This design was run with a modified .lib file in place of the original IHP SG13G2 PDK's. Gate delays, capacitances and power were changed (see the excerpt below), so these are not the results of the original IHP SG13G2. The PDK's .lef, .gds and wire RC files are unchanged.

<file path="src/rtl/instr_exec_unit_if.sv">
// Bus between the execution unit, the instruction register it reads and the
// consumer of its results.
//
// Result handshake: res_valid/res_data/res_addr/res_err are driven by the
// master and stay stable from the cycle res_valid rises until the first
// rising edge where res_valid && res_ready. The master never drops res_valid
// without that transfer. res_ready may be high at any time; it means nothing
// while res_valid is low.
interface instr_exec_unit_if #(
    parameter int OP_WIDTH   = 32,
    parameter int ADDR_WIDTH = 5
);
    logic [ADDR_WIDTH-1:0]   read_pointer;
    logic [4+2*OP_WIDTH-1:0] instruction_word;
    logic                    res_valid;
    logic                    res_ready;
    logic [2*OP_WIDTH-1:0]   res_data;
    logic [ADDR_WIDTH-1:0]   res_addr;
    logic                    res_err;

    modport master (
        output read_pointer,
        input  instruction_word,
        output res_valid,
        input  res_ready,
        output res_data,
        output res_addr,
        output res_err
    );

    modport slave (
        input  read_pointer,
        output instruction_word,
        input  res_valid,
        output res_ready,
        input  res_data,
        input  res_addr,
        input  res_err
    );
endinterface

</file>
<file path="src/rtl/instr_exec_unit.sv">
// Execution stage behind the instruction register. A start command sweeps
// read_pointer from first_addr to last_addr (wrapping through the top of the
// address space), executes each captured {opc, op_a, op_b} and offers one
// result per instruction on the res_* handshake. DIV/MOD run on an iterative
// restoring divider (OP_WIDTH cycles); every other opcode takes one cycle.
//
// Optional build macro EXEC_PERF_CNT_EN adds saturating exec_count and
// err_count outputs counting result handshakes and error handshakes.
//
// dbg_state exposes the FSM state (IDLE=0, FETCH=1, EXEC=2, DIVIDE=3,
// OUTPUT=4) for observation.
module instr_exec_unit #(
    parameter int OP_WIDTH   = 32,
    parameter int ADDR_WIDTH = 5
) (
    input  logic                  clk,
    input  logic                  reset,
    input  logic                  start,
    input  logic [ADDR_WIDTH-1:0] first_addr,
    input  logic [ADDR_WIDTH-1:0] last_addr,
    instr_exec_unit_if.master     rbus,
    output logic                  busy,
    output logic                  done,
    output logic [2:0]            dbg_state
`ifdef EXEC_PERF_CNT_EN
    ,
    output logic [15:0]           exec_count,
    output logic [15:0]           err_count
`endif
);

    localparam int RW = 2 * OP_WIDTH;
    localparam int CW = (OP_WIDTH > 1) ? $clog2(OP_WIDTH) : 1;

    localparam logic [3:0] OPC_ZERO  = 4'd0;
    localparam logic [3:0] OPC_PASSA = 4'd1;
    localparam logic [3:0] OPC_PASSB = 4'd2;
    localparam logic [3:0] OPC_ADD   = 4'd3;
    localparam logic [3:0] OPC_SUB   = 4'd4;
    localparam logic [3:0] OPC_MULT  = 4'd5;
    localparam logic [3:0] OPC_DIV   = 4'd6;
    localparam logic [3:0] OPC_MOD   = 4'd7;

    typedef enum logic [2:0] {
        S_IDLE   = 3'd0,
        S_FETCH  = 3'd1,
        S_EXEC   = 3'd2,
        S_DIVIDE = 3'd3,
        S_OUTPUT = 3'd4
    } state_t;

    state_t                state_q, state_d;
    logic [ADDR_WIDTH-1:0] rd_ptr_q, rd_ptr_d;
    logic [ADDR_WIDTH-1:0] last_q, last_d;
    logic [3:0]            opc_q, opc_d;
    logic [OP_WIDTH-1:0]   op_a_q, op_a_d;
    logic [OP_WIDTH-1:0]   op_b_q, op_b_d;
    logic                  res_valid_q, res_valid_d;
    logic [RW-1:0]         res_data_q, res_data_d;
    logic [ADDR_WIDTH-1:0] res_addr_q, res_addr_d;
    logic                  res_err_q, res_err_d;
    logic                  busy_q, busy_d;
    logic                  done_q, done_d;

    // Divider: remainder, dividend/quotient shift register, divisor magnitude
    logic [OP_WIDTH-1:0]   div_rem_q, div_rem_d;
    logic [OP_WIDTH-1:0]   div_quo_q, div_quo_d;
    logic [OP_WIDTH-1:0]   div_dvsr_q, div_dvsr_d;
    logic [CW-1:0]         div_cnt_q, div_cnt_d;
    logic                  div_qneg_q, div_qneg_d;
    logic                  div_rneg_q, div_rneg_d;
    logic                  div_mod_q, div_mod_d;

`ifdef EXEC_PERF_CNT_EN
    logic [15:0]           exec_cnt_q, exec_cnt_d;
    logic [15:0]           err_cnt_q, err_cnt_d;
`endif

    // Operand views: sign-extended to result width and unsigned magnitudes.
    // Widening before add/sub/mul keeps every carry and the full product.
    logic [RW-1:0]       a_ext, b_ext, sum_ext, diff_ext, prod_ext;
    logic [OP_WIDTH-1:0] a_mag, b_mag;

    // Operand widening and plain-arithmetic results for single-cycle opcodes
    always_comb begin
        a_ext    = {{OP_WIDTH{op_a_q[OP_WIDTH-1]}}, op_a_q};
        b_ext    = {{OP_WIDTH{op_b_q[OP_WIDTH-1]}}, op_b_q};
        sum_ext  = a_ext + b_ext;
        diff_ext = a_ext - b_ext;
        prod_ext = a_ext * b_ext;
        a_mag    = op_a_q[OP_WIDTH-1] ? (~op_a_q + 1'b1) : op_a_q;
        b_mag    = op_b_q[OP_WIDTH-1] ? (~op_b_q + 1'b1) : op_b_q;
    end

    // One restoring divider step plus the sign-corrected final result
    logic [OP_WIDTH:0]   div_partial, div_trial;
    logic                div_ge;
    logic [OP_WIDTH-1:0] div_rem_nx, div_quo_nx;
    logic [RW-1:0]       div_mag, div_res;

    always_comb begin
        div_partial = {div_rem_q, div_quo_q[OP_WIDTH-1]};
        div_trial   = div_partial - {1'b0, div_dvsr_q};
        div_ge      = ~div_trial[OP_WIDTH];
        div_rem_nx  = div_ge ? div_trial[OP_WIDTH-1:0] : div_partial[OP_WIDTH-1:0];
        div_quo_nx  = {div_quo_q[OP_WIDTH-2:0], div_ge};
        div_mag     = div_mod_q ? {{OP_WIDTH{1'b0}}, div_rem_nx}
                                : {{OP_WIDTH{1'b0}}, div_quo_nx};
        if (div_mod_q ? div_rneg_q : div_qneg_q) begin
            div_res = ~div_mag + 1'b1;
        end else begin
            div_res = div_mag;
        end
    end

    // Next-state and next-output computation for the whole unit
    always_comb begin
        state_d     = state_q;
        rd_ptr_d    = rd_ptr_q;
        last_d      = last_q;
        opc_d       = opc_q;
        op_a_d      = op_a_q;
        op_b_d      = op_b_q;
        res_valid_d = res_valid_q;
        res_data_d  = res_data_q;
        res_addr_d  = res_addr_q;
        res_err_d   = res_err_q;
        busy_d      = busy_q;
        done_d      = 1'b0;
        div_rem_d   = div_rem_q;
        div_quo_d   = div_quo_q;
        div_dvsr_d  = div_dvsr_q;
        div_cnt_d   = div_cnt_q;
        div_qneg_d  = div_qneg_q;
        div_rneg_d  = div_rneg_q;
        div_mod_d   = div_mod_q;
`ifdef EXEC_PERF_CNT_EN
        exec_cnt_d  = exec_cnt_q;
        err_cnt_d   = err_cnt_q;
`endif

        case (state_q)
            S_IDLE: begin
                // The cycle carrying the done pulse never accepts a start
                if (start && !done_q) begin
                    last_d   = last_addr;
                    rd_ptr_d = first_addr;
                    busy_d   = 1'b1;
                    state_d  = S_FETCH;
`ifdef EXEC_PERF_CNT_EN
                    exec_cnt_d = 16'd0;
                    err_cnt_d  = 16'd0;
`endif
                end
            end

            S_FETCH: begin
                opc_d   = rbus.instruction_word[4+RW-1 -: 4];
                op_a_d  = rbus.instruction_word[RW-1 -: OP_WIDTH];
                op_b_d  = rbus.instruction_word[OP_WIDTH-1:0];
                state_d = S_EXEC;
            end

            S_EXEC: begin
                res_addr_d  = rd_ptr_q;
                res_err_d   = 1'b0;
                res_data_d  = '0;
                res_valid_d = 1'b1;
                state_d     = S_OUTPUT;
                case (opc_q)
                    OPC_ZERO:  res_data_d = '0;
                    OPC_PASSA: res_data_d = a_ext;
                    OPC_PASSB: res_data_d = b_ext;
                    OPC_ADD:   res_data_d = sum_ext;
                    OPC_SUB:   res_data_d = diff_ext;
                    OPC_MULT:  res_data_d = prod_ext;
                    OPC_DIV, OPC_MOD: begin
                        if (op_b_q == '0) begin
                            res_err_d = 1'b1;
                        end else begin
                            res_valid_d = 1'b0;
                            state_d     = S_DIVIDE;
                            div_rem_d   = '0;
                            div_quo_d   = a_mag;
                            div_dvsr_d  = b_mag;
                            div_cnt_d   = '0;
                            div_qneg_d  = op_a_q[OP_WIDTH-1] ^ op_b_q[OP_WIDTH-1];
                            div_rneg_d  = op_a_q[OP_WIDTH-1];
                            div_mod_d   = (opc_q == OPC_MOD);
                        end
                    end
                    default:   res_err_d = 1'b1;
                endcase
            end

            S_DIVIDE: begin
                div_rem_d = div_rem_nx;
                div_quo_d = div_quo_nx;
                div_cnt_d = div_cnt_q + CW'(1);
                if (div_cnt_q == CW'(OP_WIDTH - 1)) begin
                    res_data_d  = div_res;
                    res_err_d   = 1'b0;
                    res_valid_d = 1'b1;
                    state_d     = S_OUTPUT;
                end
            end

            S_OUTPUT: begin
                if (rbus.res_ready) begin
                    res_valid_d = 1'b0;
`ifdef EXEC_PERF_CNT_EN
                    if (exec_cnt_q != 16'hFFFF) exec_cnt_d = exec_cnt_q + 16'd1;
                    if (res_err_q && (err_cnt_q != 16'hFFFF)) err_cnt_d = err_cnt_q + 16'd1;
`endif
                    if (res_addr_q == last_q) begin
                        busy_d  = 1'b0;
                        done_d  = 1'b1;
                        state_d = S_IDLE;
                    end else begin
                        rd_ptr_d = rd_ptr_q + ADDR_WIDTH'(1);
                        state_d  = S_FETCH;
                    end
                end
            end

            default: state_d = S_IDLE;
        endcase
    end

    // State register; reset aborts any run without a done pulse
    always_ff @(posedge clk or posedge reset) begin
        if (reset) begin
            state_q     <= S_IDLE;
            rd_ptr_q    <= '0;
            last_q      <= '0;
            opc_q       <= '0;
            op_a_q      <= '0;
            op_b_q      <= '0;
            res_valid_q <= 1'b0;
            res_data_q  <= '0;
            res_addr_q  <= '0;
            res_err_q   <= 1'b0;
            busy_q      <= 1'b0;
            done_q      <= 1'b0;
            div_rem_q   <= '0;
            div_quo_q   <= '0;
            div_dvsr_q  <= '0;
            div_cnt_q   <= '0;
            div_qneg_q  <= 1'b0;
            div_rneg_q  <= 1'b0;
            div_mod_q   <= 1'b0;
`ifdef EXEC_PERF_CNT_EN
            exec_cnt_q  <= 16'd0;
            err_cnt_q   <= 16'd0;
`endif
        end else begin
            state_q     <= state_d;
            rd_ptr_q    <= rd_ptr_d;
            last_q      <= last_d;
            opc_q       <= opc_d;
            op_a_q      <= op_a_d;
            op_b_q      <= op_b_d;
            res_valid_q <= res_valid_d;
            res_data_q  <= res_data_d;
            res_addr_q  <= res_addr_d;
            res_err_q   <= res_err_d;
            busy_q      <= busy_d;
            done_q      <= done_d;
            div_rem_q   <= div_rem_d;
            div_quo_q   <= div_quo_d;
            div_dvsr_q  <= div_dvsr_d;
            div_cnt_q   <= div_cnt_d;
            div_qneg_q  <= div_qneg_d;
            div_rneg_q  <= div_rneg_d;
            div_mod_q   <= div_mod_d;
`ifdef EXEC_PERF_CNT_EN
            exec_cnt_q  <= exec_cnt_d;
            err_cnt_q   <= err_cnt_d;
`endif
        end
    end

    assign rbus.read_pointer = rd_ptr_q;
    assign rbus.res_valid    = res_valid_q;
    assign rbus.res_data     = res_data_q;
    assign rbus.res_addr     = res_addr_q;
    assign rbus.res_err      = res_err_q;
    assign busy              = busy_q;
    assign done              = done_q;
    assign dbg_state         = state_q;
`ifdef EXEC_PERF_CNT_EN
    assign exec_count        = exec_cnt_q;
    assign err_count         = err_cnt_q;
`endif

endmodule

</file>
<file path="src/flat_wrapper.sv">
// flat-port wrapper written by rule: the top's interface ports become plain ports
module instr_exec_unit_flat 
#(
    parameter int OP_WIDTH   = 32,
    parameter int ADDR_WIDTH = 5
)
  (clk, reset, start, first_addr, last_addr, busy, done, dbg_state, rbus_read_pointer, rbus_instruction_word, rbus_res_valid, rbus_res_ready, rbus_res_data, rbus_res_addr, rbus_res_err);
  instr_exec_unit_if #(.OP_WIDTH(OP_WIDTH), .ADDR_WIDTH(ADDR_WIDTH)) rbus_i ();
  input  logic clk;
  input  logic reset;
  input  logic start;
  input  logic [ADDR_WIDTH-1:0] first_addr;
  input  logic [ADDR_WIDTH-1:0] last_addr;
  output logic busy;
  output logic done;
  output logic [2:0] dbg_state;
  output wire logic [$bits(rbus_i.read_pointer)-1:0] rbus_read_pointer;
  input wire logic [$bits(rbus_i.instruction_word)-1:0] rbus_instruction_word;
  output wire logic [$bits(rbus_i.res_valid)-1:0] rbus_res_valid;
  input wire logic [$bits(rbus_i.res_ready)-1:0] rbus_res_ready;
  output wire logic [$bits(rbus_i.res_data)-1:0] rbus_res_data;
  output wire logic [$bits(rbus_i.res_addr)-1:0] rbus_res_addr;
  output wire logic [$bits(rbus_i.res_err)-1:0] rbus_res_err;
  assign rbus_read_pointer = rbus_i.read_pointer;
  assign rbus_i.instruction_word = rbus_instruction_word;
  assign rbus_res_valid = rbus_i.res_valid;
  assign rbus_i.res_ready = rbus_res_ready;
  assign rbus_res_data = rbus_i.res_data;
  assign rbus_res_addr = rbus_i.res_addr;
  assign rbus_res_err = rbus_i.res_err;
  instr_exec_unit #(.OP_WIDTH(OP_WIDTH), .ADDR_WIDTH(ADDR_WIDTH)) u_core (.clk(clk), .reset(reset), .start(start), .first_addr(first_addr), .last_addr(last_addr), .rbus(rbus_i), .busy(busy), .done(done), .dbg_state(dbg_state));
endmodule
</file>
<file path="config.mk">
export PLATFORM = ihp-sg13g2
export DESIGN_NAME = instr_exec_unit_flat
export DESIGN_NICKNAME = d
export VERILOG_FILES = /design/src/rtl/instr_exec_unit_if.sv /design/src/rtl/instr_exec_unit.sv /design/src/flat_wrapper.sv
export SDC_FILE = /design/constraint.sdc
export NUM_CORES = 2
export LEC_CHECK = 0
export BUFFER_PORTS_ARGS = -buffer_cell sg13g2_buf_2
export CAP_MARGIN = 20
export CORE_UTILIZATION = 30
export DETAILED_ROUTE_END_ITERATION = 7
export LIB_FILES = /design/modified/sg13g2_stdcell_typ_1p20V_25C.lib
export PLACE_DENSITY = 0.45
export SYNTH_ARGS = -nofsm -noshare
export SYNTH_HDL_FRONTEND = slang
export SYNTH_SLANG_ARGS = --single-unit
</file>
<file path="constraint.sdc">
create_clock -name clk -period 8.33 [get_ports clk]
set_input_delay 0.4165 -clock clk [delete_from_list [all_inputs] [get_ports clk]]
set_output_delay 0.4165 -clock clk [all_outputs]
set_load 0.05 [all_outputs]
</file>
<file path="ihp-sg13g2_excerpts/config.mk">
# From ihp-sg13g2/config.mk (excerpt)
# The design's config.mk overrides what is set with ?=.
export DONT_USE_CELLS += \
sg13g2_lgcp_1 \
sg13g2_sighold \
sg13g2_slgcp_1 \
sg13g2_dfrbp_2
export CORE_MARGIN ?= 17.5
export PLACE_DENSITY ?= 0.65
export MIN_ROUTING_LAYER    ?= Metal2
export MAX_ROUTING_LAYER    ?= Metal5
</file>
<file path="ihp-sg13g2_excerpts/tech.lef">
# From ihp-sg13g2/lef/sg13g2_tech.lef (excerpt)
LAYER Metal1
  TYPE ROUTING ;
  DIRECTION HORIZONTAL ;
  PITCH 0.42 ;
  WIDTH 0.16 ;
END Metal1
LAYER Metal2
  TYPE ROUTING ;
  DIRECTION VERTICAL ;
  PITCH 0.48 ;
  WIDTH 0.20 ;
END Metal2
LAYER Metal3
  TYPE ROUTING ;
  DIRECTION HORIZONTAL ;
  PITCH 0.42 ;
  WIDTH 0.20 ;
END Metal3
LAYER Metal4
  TYPE ROUTING ;
  DIRECTION VERTICAL ;
  PITCH 0.48 ;
  WIDTH 0.20 ;
END Metal4
LAYER Metal5
  TYPE ROUTING ;
  DIRECTION HORIZONTAL ;
  PITCH 0.42 ;
  WIDTH 0.20 ;
END Metal5
# From ihp-sg13g2/lef/sg13g2_stdcell.lef (excerpt)
SITE CoreSite
  CLASS CORE ;
  SIZE 0.48 BY 3.78 ;
END CoreSite
</file>
<file path="ihp-sg13g2_excerpts/setRC.tcl">
# From ihp-sg13g2/setRC.tcl (excerpt)
# Resistance in kohm and capacitance in pF, per um of wire. Final timing uses extracted values instead.
set_layer_rc -layer Metal2 -resistance 2.53519E-03 -capacitance 1.69121E-04
set_layer_rc -layer Metal3 -resistance 1.54329E-03 -capacitance 1.82832E-04
set_layer_rc -layer Metal4 -resistance 6.31424E-04 -capacitance 1.66454E-04
set_layer_rc -layer Metal5 -resistance 6.84051E-04 -capacitance 8.57431E-05
set_wire_rc -signal -resistance 2.07259E-03 -capacitance 1.73072E-04
set_wire_rc -clock -resistance 2.48603E-03 -capacitance 1.44812E-04
</file>
<file path="ihp-sg13g2_excerpts/modified/cells.lib">
/* modified .lib (not the original values) */
/* Excerpt of the modified library that the flow read. Cells: for some kinds of gate, the type with
   the most instances after synthesis. It also covers part of the worst setup path after synthesis.
   Delay tables are given for some arcs of that path, cut to the rows and columns near its slews and
   loads. Where several tables fit an arc's edges, the slowest sets its delay; tables that set no
   delay on this path are left out. The other tables are samples, cut to their first index points.
   Other cells, attributes and tables are omitted. */
/* /design/modified/sg13g2_stdcell_typ_1p20V_25C.lib (modified) */
library (sg13g2_stdcell_typ_1p20V_25C) {
  delay_model : table_lookup;
  capacitive_load_unit (1,pf);
  leakage_power_unit : "1pW";
  time_unit : "1ns";
  voltage_unit : "1V";
  nom_voltage : 1.2;
  power_lut_template (POWER_7x7ds1) {
    variable_1 : input_transition_time;
    variable_2 : total_output_net_capacitance;
  }
  lu_table_template (TIMING_DELAY_7x7ds1) {
    variable_1 : input_net_transition;
    variable_2 : total_output_net_capacitance;
  }
  power_lut_template (passive_POWER_7x1ds1) {
    variable_1 : input_transition_time;
  }
  cell (sg13g2_a21o_2) {
    area : 14.5152;
    pin (X) {
      direction : "output";
      function : "((A1*A2)+B1)";
      timing () {
        related_pin : "A2";
        timing_sense : positive_unate;
        timing_type : combinational;
        when : "!B1";
        cell_fall (TIMING_DELAY_7x7ds1) {
          index_1 ("0.0186, 0.0966");
          index_2 ("0.001, 0.0468");
          values ( \
            "0.0967782, 0.156379", \
            "0.121464, 0.18111" \
          );
        }
      }
    }
    pin (A1) {
      direction : "input";
      capacitance : 0.00260886;
      rise_capacitance : 0.00257818;
      fall_capacitance : 0.00263955;
    }
    pin (A2) {
      direction : "input";
      capacitance : 0.00260314;
      rise_capacitance : 0.00262751;
      fall_capacitance : 0.00257878;
    }
    pin (B1) {
      direction : "input";
      capacitance : 0.00247368;
      rise_capacitance : 0.00251574;
      fall_capacitance : 0.00243161;
    }
  }
  cell (sg13g2_a21oi_1) {
    area : 9.072;
    cell_leakage_power : 82.4234;
    pin (Y) {
      direction : "output";
      function : "!((A1*A2)+B1)";
    }
    pin (A1) {
      direction : "input";
      capacitance : 0.00271253;
      rise_capacitance : 0.00268733;
      fall_capacitance : 0.00273773;
    }
    pin (A2) {
      direction : "input";
      capacitance : 0.00274454;
      rise_capacitance : 0.00278624;
      fall_capacitance : 0.00270284;
    }
    pin (B1) {
      direction : "input";
      capacitance : 0.00259046;
      rise_capacitance : 0.00265392;
      fall_capacitance : 0.00252701;
    }
  }
  cell (sg13g2_and2_1) {
    area : 9.072;
    cell_leakage_power : 100.455;
    pin (X) {
      direction : "output";
      function : "(A*B)";
      timing () {
        related_pin : "A";
        timing_sense : positive_unate;
        timing_type : combinational;
        cell_rise (TIMING_DELAY_7x7ds1) {
          index_1 ("0.0186, 0.0966, 0.174");
          index_2 ("0.001, 0.0234, 0.039");
          values ( \
            "0.0450823, 0.0918558, 0.121574", \
            "0.0669713, 0.114407, 0.144073", \
            "0.0813355, 0.129333, 0.159153" \
          );
        }
      }
    }
    pin (A) {
      direction : "input";
      capacitance : 0.0033816;
      rise_capacitance : 0.00338401;
      fall_capacitance : 0.00337918;
    }
    pin (B) {
      direction : "input";
      capacitance : 0.00337304;
      rise_capacitance : 0.00344403;
      fall_capacitance : 0.00330204;
    }
  }
  cell (sg13g2_buf_1) {
    area : 7.2576;
    cell_leakage_power : 100.388;
    pin (X) {
      direction : "output";
      function : "A";
    }
    pin (A) {
      direction : "input";
      capacitance : 0.00224076;
      rise_capacitance : 0.0022698;
      fall_capacitance : 0.00221171;
    }
  }
  cell (sg13g2_buf_8) {
    area : 23.5872;
    pin (X) {
      direction : "output";
      function : "A";
      timing () {
        related_pin : "A";
        timing_sense : positive_unate;
        timing_type : combinational;
        cell_rise (TIMING_DELAY_7x7ds1) {
          index_1 ("0.0186, 0.0966, 0.174");
          index_2 ("0.001, 0.1872");
          values ( \
            "0.0385506, 0.0888106", \
            "0.0646382, 0.11571", \
            "0.0816104, 0.134037" \
          );
        }
      }
    }
    pin (A) {
      direction : "input";
      capacitance : 0.00848012;
      rise_capacitance : 0.00862176;
      fall_capacitance : 0.00833849;
    }
  }
  cell (sg13g2_dfrbpq_1) {
    area : 48.9888;
    cell_leakage_power : 469.675;
    pin (Q) {
      direction : "output";
      function : "IQ";
      timing () {
        related_pin : "CLK";
        timing_sense : non_unate;
        timing_type : rising_edge;
        cell_rise (TIMING_DELAY_7x7ds1) {
          index_1 ("0.0186, 0.0966, 0.174");
          index_2 ("0.001, 0.0234, 0.039");
          values ( \
            "0.101603, 0.144011, 0.172167", \
            "0.126024, 0.168806, 0.197037", \
            "0.142709, 0.185413, 0.213636" \
          );
        }
      }
    }
    pin (CLK) {
      direction : "input";
      capacitance : 0.00357289;
      rise_capacitance : 0.00383046;
      fall_capacitance : 0.00327238;
      internal_power () {
        rise_power (passive_POWER_7x1ds1) {
          index_1 ("0.0186, 0.0966");
          values ( \
            "0.0113782, 0.0109803" \
          );
        }
      }
    }
    pin (D) {
      direction : "input";
      capacitance : 0.00183131;
      rise_capacitance : 0.00181829;
      fall_capacitance : 0.00184434;
    }
    pin (RESET_B) {
      direction : "input";
      capacitance : 0.00656179;
      rise_capacitance : 0.0065746;
      fall_capacitance : 0.00655111;
    }
    ff (IQ,IQN) {
      clear : "RESET_B'";
      clocked_on : "CLK";
      next_state : "D";
    }
  }
  cell (sg13g2_inv_1) {
    area : 5.4432;
    cell_leakage_power : 47.8824;
    pin (Y) {
      direction : "output";
      function : "!(A)";
      timing () {
        related_pin : "A";
        timing_sense : negative_unate;
        timing_type : combinational;
        cell_rise (TIMING_DELAY_7x7ds1) {
          index_1 ("0.0186, 0.0966, 0.174");
          index_2 ("0.001, 0.0234");
          values ( \
            "0.0176856, 0.0730113", \
            "0.0342567, 0.109546", \
            "0.042535, 0.138486" \
          );
        }
      }
    }
    pin (A) {
      direction : "input";
      capacitance : 0.00361299;
      rise_capacitance : 0.00367819;
      fall_capacitance : 0.00354779;
    }
  }
  cell (sg13g2_mux2_1) {
    area : 18.144;
    cell_leakage_power : 184.754;
    pin (X) {
      direction : "output";
      function : "(!S*A0)+(S*A1)";
      timing () {
        related_pin : "A0";
        timing_sense : positive_unate;
        timing_type : combinational;
        cell_rise (TIMING_DELAY_7x7ds1) {
          index_1 ("0.0186, 0.0966");
          index_2 ("0.001, 0.0234, 0.039");
          values ( \
            "0.0544337, 0.103091, 0.133675", \
            "0.0789026, 0.127789, 0.15844" \
          );
        }
      }
    }
    pin (A0) {
      direction : "input";
      capacitance : 0.00255811;
      rise_capacitance : 0.00259717;
      fall_capacitance : 0.00251903;
    }
    pin (A1) {
      direction : "input";
      capacitance : 0.00265384;
      rise_capacitance : 0.00269275;
      fall_capacitance : 0.00261493;
    }
    pin (S) {
      direction : "input";
      capacitance : 0.00464629;
      rise_capacitance : 0.00468886;
      fall_capacitance : 0.00460371;
    }
  }
  cell (sg13g2_nand2_1) {
    area : 7.2576;
    cell_leakage_power : 73.9335;
    pin (Y) {
      direction : "output";
      function : "!(A*B)";
      timing () {
        related_pin : "A";
        timing_sense : negative_unate;
        timing_type : combinational;
        cell_fall (TIMING_DELAY_7x7ds1) {
          index_1 ("0.0186, 0.0966, 0.174");
          index_2 ("0.001, 0.0234, 0.039");
          values ( \
            "0.023215, 0.0955893, 0.14467", \
            "0.040757, 0.127511, 0.177236", \
            "0.050645, 0.154922, 0.208046" \
          );
        }
      }
      internal_power () {
        related_pin : "B";
        rise_power (POWER_7x7ds1) {
          index_1 ("0.0186, 0.0966, 0.174");
          index_2 ("0.001, 0.0234");
          values ( \
            "0.00260868, 0.00280599", \
            "0.00240467, 0.00262394", \
            "0.00256025, 0.00254147" \
          );
        }
      }
    }
    pin (A) {
      direction : "input";
      capacitance : 0.00349198;
      rise_capacitance : 0.00354244;
      fall_capacitance : 0.00344151;
    }
    pin (B) {
      direction : "input";
      capacitance : 0.00360353;
      rise_capacitance : 0.0037462;
      fall_capacitance : 0.00346084;
    }
  }
  cell (sg13g2_nor2_1) {
    area : 7.2576;
    cell_leakage_power : 77.9481;
    pin (Y) {
      direction : "output";
      function : "!(A+B)";
      timing () {
        related_pin : "A";
        timing_sense : negative_unate;
        timing_type : combinational;
        cell_rise (TIMING_DELAY_7x7ds1) {
          index_1 ("0.0186, 0.0966, 0.174");
          index_2 ("0.001, 0.0234");
          values ( \
            "0.0373336, 0.153896", \
            "0.0583934, 0.181596", \
            "0.0698365, 0.205764" \
          );
        }
      }
    }
    pin (A) {
      direction : "input";
      capacitance : 0.00374004;
      rise_capacitance : 0.00370498;
      fall_capacitance : 0.00377509;
    }
    pin (B) {
      direction : "input";
      capacitance : 0.00359044;
      rise_capacitance : 0.00368111;
      fall_capacitance : 0.00349977;
    }
  }
  cell (sg13g2_o21ai_1) {
    area : 9.072;
    cell_leakage_power : 107.644;
    pin (Y) {
      direction : "output";
      function : "!((A1+A2)*B1)";
      timing () {
        related_pin : "A1";
        timing_sense : negative_unate;
        timing_type : combinational;
        cell_fall (TIMING_DELAY_7x7ds1) {
          index_1 ("0.0186, 0.0966");
          index_2 ("0.001, 0.0234");
          values ( \
            "0.0384644, 0.117349", \
            "0.0607661, 0.146541" \
          );
        }
      }
    }
    pin (A1) {
      direction : "input";
      capacitance : 0.00401214;
      rise_capacitance : 0.00412237;
      fall_capacitance : 0.00390191;
    }
    pin (A2) {
      direction : "input";
      capacitance : 0.00397531;
      rise_capacitance : 0.00419777;
      fall_capacitance : 0.00375286;
    }
    pin (B1) {
      direction : "input";
      capacitance : 0.00381946;
      rise_capacitance : 0.00392655;
      fall_capacitance : 0.00371237;
    }
  }
  cell (sg13g2_or2_1) {
    area : 9.072;
    cell_leakage_power : 58.5964;
    pin (X) {
      direction : "output";
      function : "(A+B)";
      timing () {
        related_pin : "A";
        timing_sense : positive_unate;
        timing_type : combinational;
        cell_rise (TIMING_DELAY_7x7ds1) {
          index_1 ("0.0186, 0.0966, 0.174");
          index_2 ("0.001, 0.0234, 0.039");
          values ( \
            "0.0479117, 0.10399, 0.140908", \
            "0.0795008, 0.136024, 0.172987", \
            "0.0998725, 0.157134, 0.194063" \
          );
        }
      }
    }
    pin (A) {
      direction : "input";
      capacitance : 0.00227125;
      rise_capacitance : 0.00226256;
      fall_capacitance : 0.00227993;
    }
    pin (B) {
      direction : "input";
      capacitance : 0.00211335;
      rise_capacitance : 0.00216104;
      fall_capacitance : 0.00206565;
    }
  }
  cell (sg13g2_xnor2_1) {
    area : 14.5152;
    cell_leakage_power : 120.756;
    pin (Y) {
      direction : "output";
      function : "!(A^B)";
      internal_power () {
        related_pin : "B";
        rise_power (POWER_7x7ds1) {
          index_1 ("0.0186, 0.0966");
          index_2 ("0.001, 0.0234, 0.039");
          values ( \
            "0.0107388, 0.0106942, 0.0104505", \
            "0.0102836, 0.0104964, 0.0104447" \
          );
        }
      }
    }
    pin (A) {
      direction : "input";
      capacitance : 0.00680237;
      rise_capacitance : 0.00684253;
      fall_capacitance : 0.00676221;
    }
    pin (B) {
      direction : "input";
      capacitance : 0.00615686;
      rise_capacitance : 0.00618263;
      fall_capacitance : 0.00613108;
    }
  }
  cell (sg13g2_xor2_1) {
    area : 14.5152;
    pin (X) {
      direction : "output";
      function : "(A^B)";
      timing () {
        related_pin : "B";
        timing_sense : positive_unate;
        timing_type : combinational;
        when : "!A";
        cell_rise (TIMING_DELAY_7x7ds1) {
          index_1 ("0.0966, 0.174");
          index_2 ("0.001, 0.0234, 0.039");
          values ( \
            "0.0998054, 0.222626, 0.306871", \
            "0.11982, 0.242712, 0.326947" \
          );
        }
      }
    }
    pin (A) {
      direction : "input";
      capacitance : 0.00695178;
      rise_capacitance : 0.00703452;
      fall_capacitance : 0.00686902;
    }
    pin (B) {
      direction : "input";
      capacitance : 0.00621409;
      rise_capacitance : 0.00631229;
      fall_capacitance : 0.00611588;
    }
  }
}
</file>
(results with the modified .lib)
**Use of the excerpt's cells after synthesis**

Instances and area:

| cell type | count | area of all instances (sq um) |
|---|---|---|
| nand2_1 | 1,965 | 14,261.2 |
| xnor2_1 | 1,775 | 25,764.5 |
| o21ai_1 | 1,246 | 11,303.7 |
| nor2_1 | 822 | 5,965.7 |
| buf_1 | 774 | 5,617.4 |
| a21oi_1 | 754 | 6,840.3 |
| xor2_1 | 559 | 8,114.0 |
| inv_1 | 280 | 1,524.1 |
| and2_1 | 269 | 2,440.4 |
| dfrbpq_1 | 258 | 12,639.1 |
| or2_1 | 246 | 2,231.7 |
| mux2_1 | 94 | 1,705.5 |
| buf_8 | 89 | 2,099.3 |
| a21o_2 | 2 | 29.0 |
| other types (25) | 2,308 | 25,948.9 |
| all cells | 11,441 | 126,484.8 |

**Worst setup path after synthesis, arc by arc**

OpenSTA, ideal clock, no wires.

- Path type: reg-to-reg
- Launch clock arrival: 0.0000 ns

Arcs:

| cell type | timing arc | edges | slew at the input (ns) | fanout | load capacitance (pF) | cell delay (ns) | output arrival (ns) |
|---|---|---|---|---|---|---|---|
| dfrbpq_1 | CLK->Q | rise->rise | 0.0000 | 2 | 0.0155 | 0.1232 | 0.1232 |
| buf_8 | A->X | rise->rise | 0.0473 | 10 | 0.0381 | 0.0582 | 0.1814 |
| buf_4 | A->X | rise->rise | 0.0231 | 10 | 0.0354 | 0.0699 | 0.2514 |
| nand2_1 | A->Y | rise->fall | 0.0358 | 4 | 0.0182 | 0.0849 | 0.3363 |
| xnor2_1 | A->Y | fall->fall | 0.0873 | 1 | 0.0061 | 0.1172 | 0.4535 |
| xnor2_1 | B->Y | fall->rise | 0.0575 | 4 | 0.0176 | 0.1530 | 0.6065 |
| xor2_1 | B->X | rise->rise | 0.1664 | 3 | 0.0140 | 0.1890 | 0.7956 |
| xor2_1 | B->X | rise->rise | 0.1356 | 1 | 0.0062 | 0.1383 | 0.9339 |
| xnor2_1 | B->Y | rise->rise | 0.0766 | 3 | 0.0121 | 0.1287 | 1.0626 |
| nand2_1 | B->Y | rise->fall | 0.1291 | 4 | 0.0169 | 0.1119 | 1.1745 |
| xnor2_1 | B->Y | fall->fall | 0.0881 | 1 | 0.0061 | 0.1146 | 1.2891 |
| xnor2_1 | B->Y | fall->rise | 0.0631 | 3 | 0.0163 | 0.1478 | 1.4369 |
| (+19 left out) | - | - | - | - | - | - | - |
| o21ai_1 | A1->Y | fall->rise | 0.0703 | 3 | 0.0170 | 0.1657 | 3.3708 |
| nand2_1 | B->Y | rise->fall | 0.1687 | 1 | 0.0025 | 0.0624 | 3.4332 |
| a21o_1 | A2->X | fall->fall | 0.0347 | 1 | 0.0026 | 0.0859 | 3.5191 |
| a21o_2 | A2->X | fall->fall | 0.0204 | 2 | 0.0093 | 0.1081 | 3.6272 |
| a221oi_1 | C1->Y | fall->rise | 0.0308 | 1 | 0.0038 | 0.0665 | 3.6937 |
| buf_4 | A->X | rise->rise | 0.0914 | 3 | 0.0115 | 0.0818 | 3.7755 |
| o21ai_1 | A1->Y | rise->fall | 0.0221 | 1 | 0.0054 | 0.0550 | 3.8305 |
| a21oi_2 | A2->Y | fall->rise | 0.0533 | 1 | 0.0042 | 0.0561 | 3.8866 |
| o21ai_1 | A2->Y | rise->fall | 0.0372 | 1 | 0.0068 | 0.0580 | 3.9446 |
| xnor2_1 | A->Y | fall->rise | 0.0494 | 1 | 0.0072 | 0.0962 | 4.0408 |
| nand2_2 | B->Y | rise->fall | 0.0893 | 1 | 0.0054 | 0.0507 | 4.0914 |
| a21oi_2 | A2->Y | fall->rise | 0.0277 | 1 | 0.0018 | 0.0436 | 4.1350 |

- Arrival: 4.1350 ns
- Data required time: 8.2526 ns
- Setup slack: 4.1176 ns

(results with the modified .lib)
==> results.ini <==
[status]
status=complete, no violations

[place]
dpl.hpwl_um=332000
dp_cells=11300
place.gp.congestion=0.510
io_buffers=162
dpl-instance-area_mm2=0.122

[sta]
fin_skew_ns=0.0330
slew_headroom_pct=65.6
tightestPinTransition_ns=0.862
min_period_ns=6.52
fanout_violations=0
rsz0062_at_grt=false
max_freq_mhz=153
finalSetupTns_ns=0
slew_viol_final=0
finalSetupViolCount=0
fin_crit_sh_pct=78.3
hold_violations=0

[worst_setup_path]
path_buf_inv=3
crit_type=register to register
r2r_cells=36
endpoint_kind=register
timing.critical_path.mode_cell=o21ai_1
arrival_ns=6.64
rr_startpoint=u_core.op_b_q[16]
crit_path_start_kind=register
cpMaxStageDelayCell=o21ai_1
r2r-end=u_core.rbus.res_data[62]
crit_family=compound AO/OA/AOI/OAI gates
r2r_setup_slack_ns=1.81
cp_max_fo=8
slowest_delay_ns=0.49
required_ns=8.44

[clocking]
cts_resized=0
cts-root-buf=buf_16
cts_max_level=3
cts_buffers=42
hold_buffers=0
clkTransAtPathRegs_ns=0.03
cts.sinks=258
clockBufferDepth=3
cts_tree=done
clock_latency_ns=0.23
cts_setup_buffers=0

[yosys]
synth.distinct_cells=39
avgSynthCellArea_um2=11.1
synth_nets=11500
ys_seq_area_share_pct=9.99
synthesis.instances=11400
netlist_area_mm2=0.126
synth_top_flop_cell=dfrbpq_1
ys_seq_elements=258
yosysWarnings=1

[floorplanning]
core-area_mm2=0.419
dieHeight_um=684
row_count=171
initial_utilization_pct=30.2
die_width_um=684
ios=163
die_area_mm2=0.468
taps=0

[detailed_routing]
firstDrtPassIters=6
dr_wl_metal3_um=181000
wl_metal2_um=181000
antenna_left=0
drt_iter0_markers=5101
drt-vias-per-instance=6.66
wl_um=385000
dr_total_vias=75500
drt-wirelength-per-cell_um=33.9
metal4WireLength_um=22000
drc=0

[finish]
nets=11400
areaGrowthSynthToFinish_pct=-1.43
layout.cells.non_filler=11300
fin_area_mm2=0.125
layout.filler_cells=29300
multi_input_area_mm2=0.101
seqCellArea_mm2=0.0126
layout-drive-gt1-share_pct=2.12

[min_path]
hp-class=register to register
hold_depth=2
min_from=u_core.rbus.res_data[15]
min_to=u_core.rbus.res_data[15]

[job]
maxCapViolCount=0

[global_route]
grt.overflow.total=0
grt.total_usage_pct=10.2
grt_first_pass_wirelength_um=552000
grt_max_degree=9
grt_antenna_before_repair=7
grt_pass1_vias=71600

-- per-stage QoR --
step	setup WS [ns]	hold WS (ns)	util (%)
floorplan	3.23	0.185	-
global placement	1.81	0.187	29.2
detailed placement	1.75	0.189	29.2
CTS	1.67	0.173	29.7
global route	1.16	0.185	29.7
finish	1.81	0.190	29.7
-- sequential cells by signal, summed over array words and instances (netlist names), 32 cells and up --
signal	cells
u_core.op_b_q	32
u_core.op_a_q	32
u_core.div_quo_q	32
u_core.div_dvsr_q	32
u_core.div_rem_q	32
u_core.rbus.res_data	64
-- synth_stat cells (136+ instances only) --
library cell     n  area (um2)
o21ai_1       1246       11300
or2_1          246        2230
nand2b_1       216        1960
nor2_1         822        5970
nand3_1        223        2020
buf_4          144        2090
nand2_1       1965       14300
a221oi_1       138        2000
xor2_1         559        8110
a21o_1         294        3730
dfrbpq_1       258       12600
nand4_1        249        2710
buf_2          159        1440
a21oi_1        754        6840
a22oi_1        306        3320
nor3_1         151        1370
and2_1         269        2440
nor2b_1        136        1230
buf_1          774        5620
inv_1          280        1520
xnor2_1       1775       25800
-- placed cells by master (no fill, tap or decap), types with 151 or more instances in the layout --
master / count
a21o_1: 294
a21oi_1: 754
a22oi_1: 306
and2_1: 269
buf_1: 851
buf_2: 164
dfrbpq_1: 258
inv_1: 280
nand2_1: 1965
nand2b_1: 216
nand3_1: 223
nand4_1: 249
nor2_1: 822
nor3_1: 151
o21ai_1: 1246
or2_1: 246
xnor2_1: 1775
xor2_1: 559
-- metal layers --
metal	track usage, %	part of all wire, %	up-vias
Metal1	-	-	37800
Metal2	22.9	47	35200
Metal3	17.5	47	2493
Metal4	0.749	5.7	54
Metal5	0	0.25	-
-- worst reg2reg max path: cells and delay by family (launching register included) --
kind            cells  stage delay [ns]
compound gates     19             3.10
xor+xnor            8             1.62
simple gates        6             0.95
buf+inv             3             0.55
flops               1             0.22
-- cell families after synthesis --
family / count (synthesis) / synth area share [%]
muxes: 94 / 1.35
AOI/OAI and AO/OA: 2746 / 21.6
and+or+nand+nor: 4547 / 29.8
xor gates and xnor gates: 2334 / 26.8
DFF: 258 / 9.99
buffers and inverters: 1462 / 10.5
-- area by class of cell --
type / count / area share (%)
Multi-Input combinational cell: 9721 / 80.6
Sequential cell: 258 / 10.1
Timing Repair Buffer: 1015 / 6.15
Clock buffer: 51 / 1.81
Inverter: 285 / 1.25
Antenna cell: 2 / 0.00873
Clock inverter: 1 / 0.00582
-- worst max path at each step --
| stage | start | end | slack (ns) | depth (start not counted) |
|---|---|---|---|---|
| after floorplan | reset | u_core.busy | 3.23 | 1 |
| after global placement | u_core.op_b_q[16] | u_core.rbus.res_data[62] | 1.81 | 37 |
| after detailed placement | u_core.op_b_q[16] | u_core.rbus.res_data[62] | 1.75 | 36 |
| after CTS | u_core.op_b_q[16] | u_core.rbus.res_data[62] | 1.67 | 36 |
| after global routing | u_core.op_b_q[16] | u_core.rbus.res_data[62] | 1.16 | 36 |
| final | u_core.op_b_q[16] | u_core.rbus.res_data[62] | 1.81 | 36 |
Power is not shown: default switching activity piles up to over one toggle a cycle in this logic, so the estimate is an artifact.
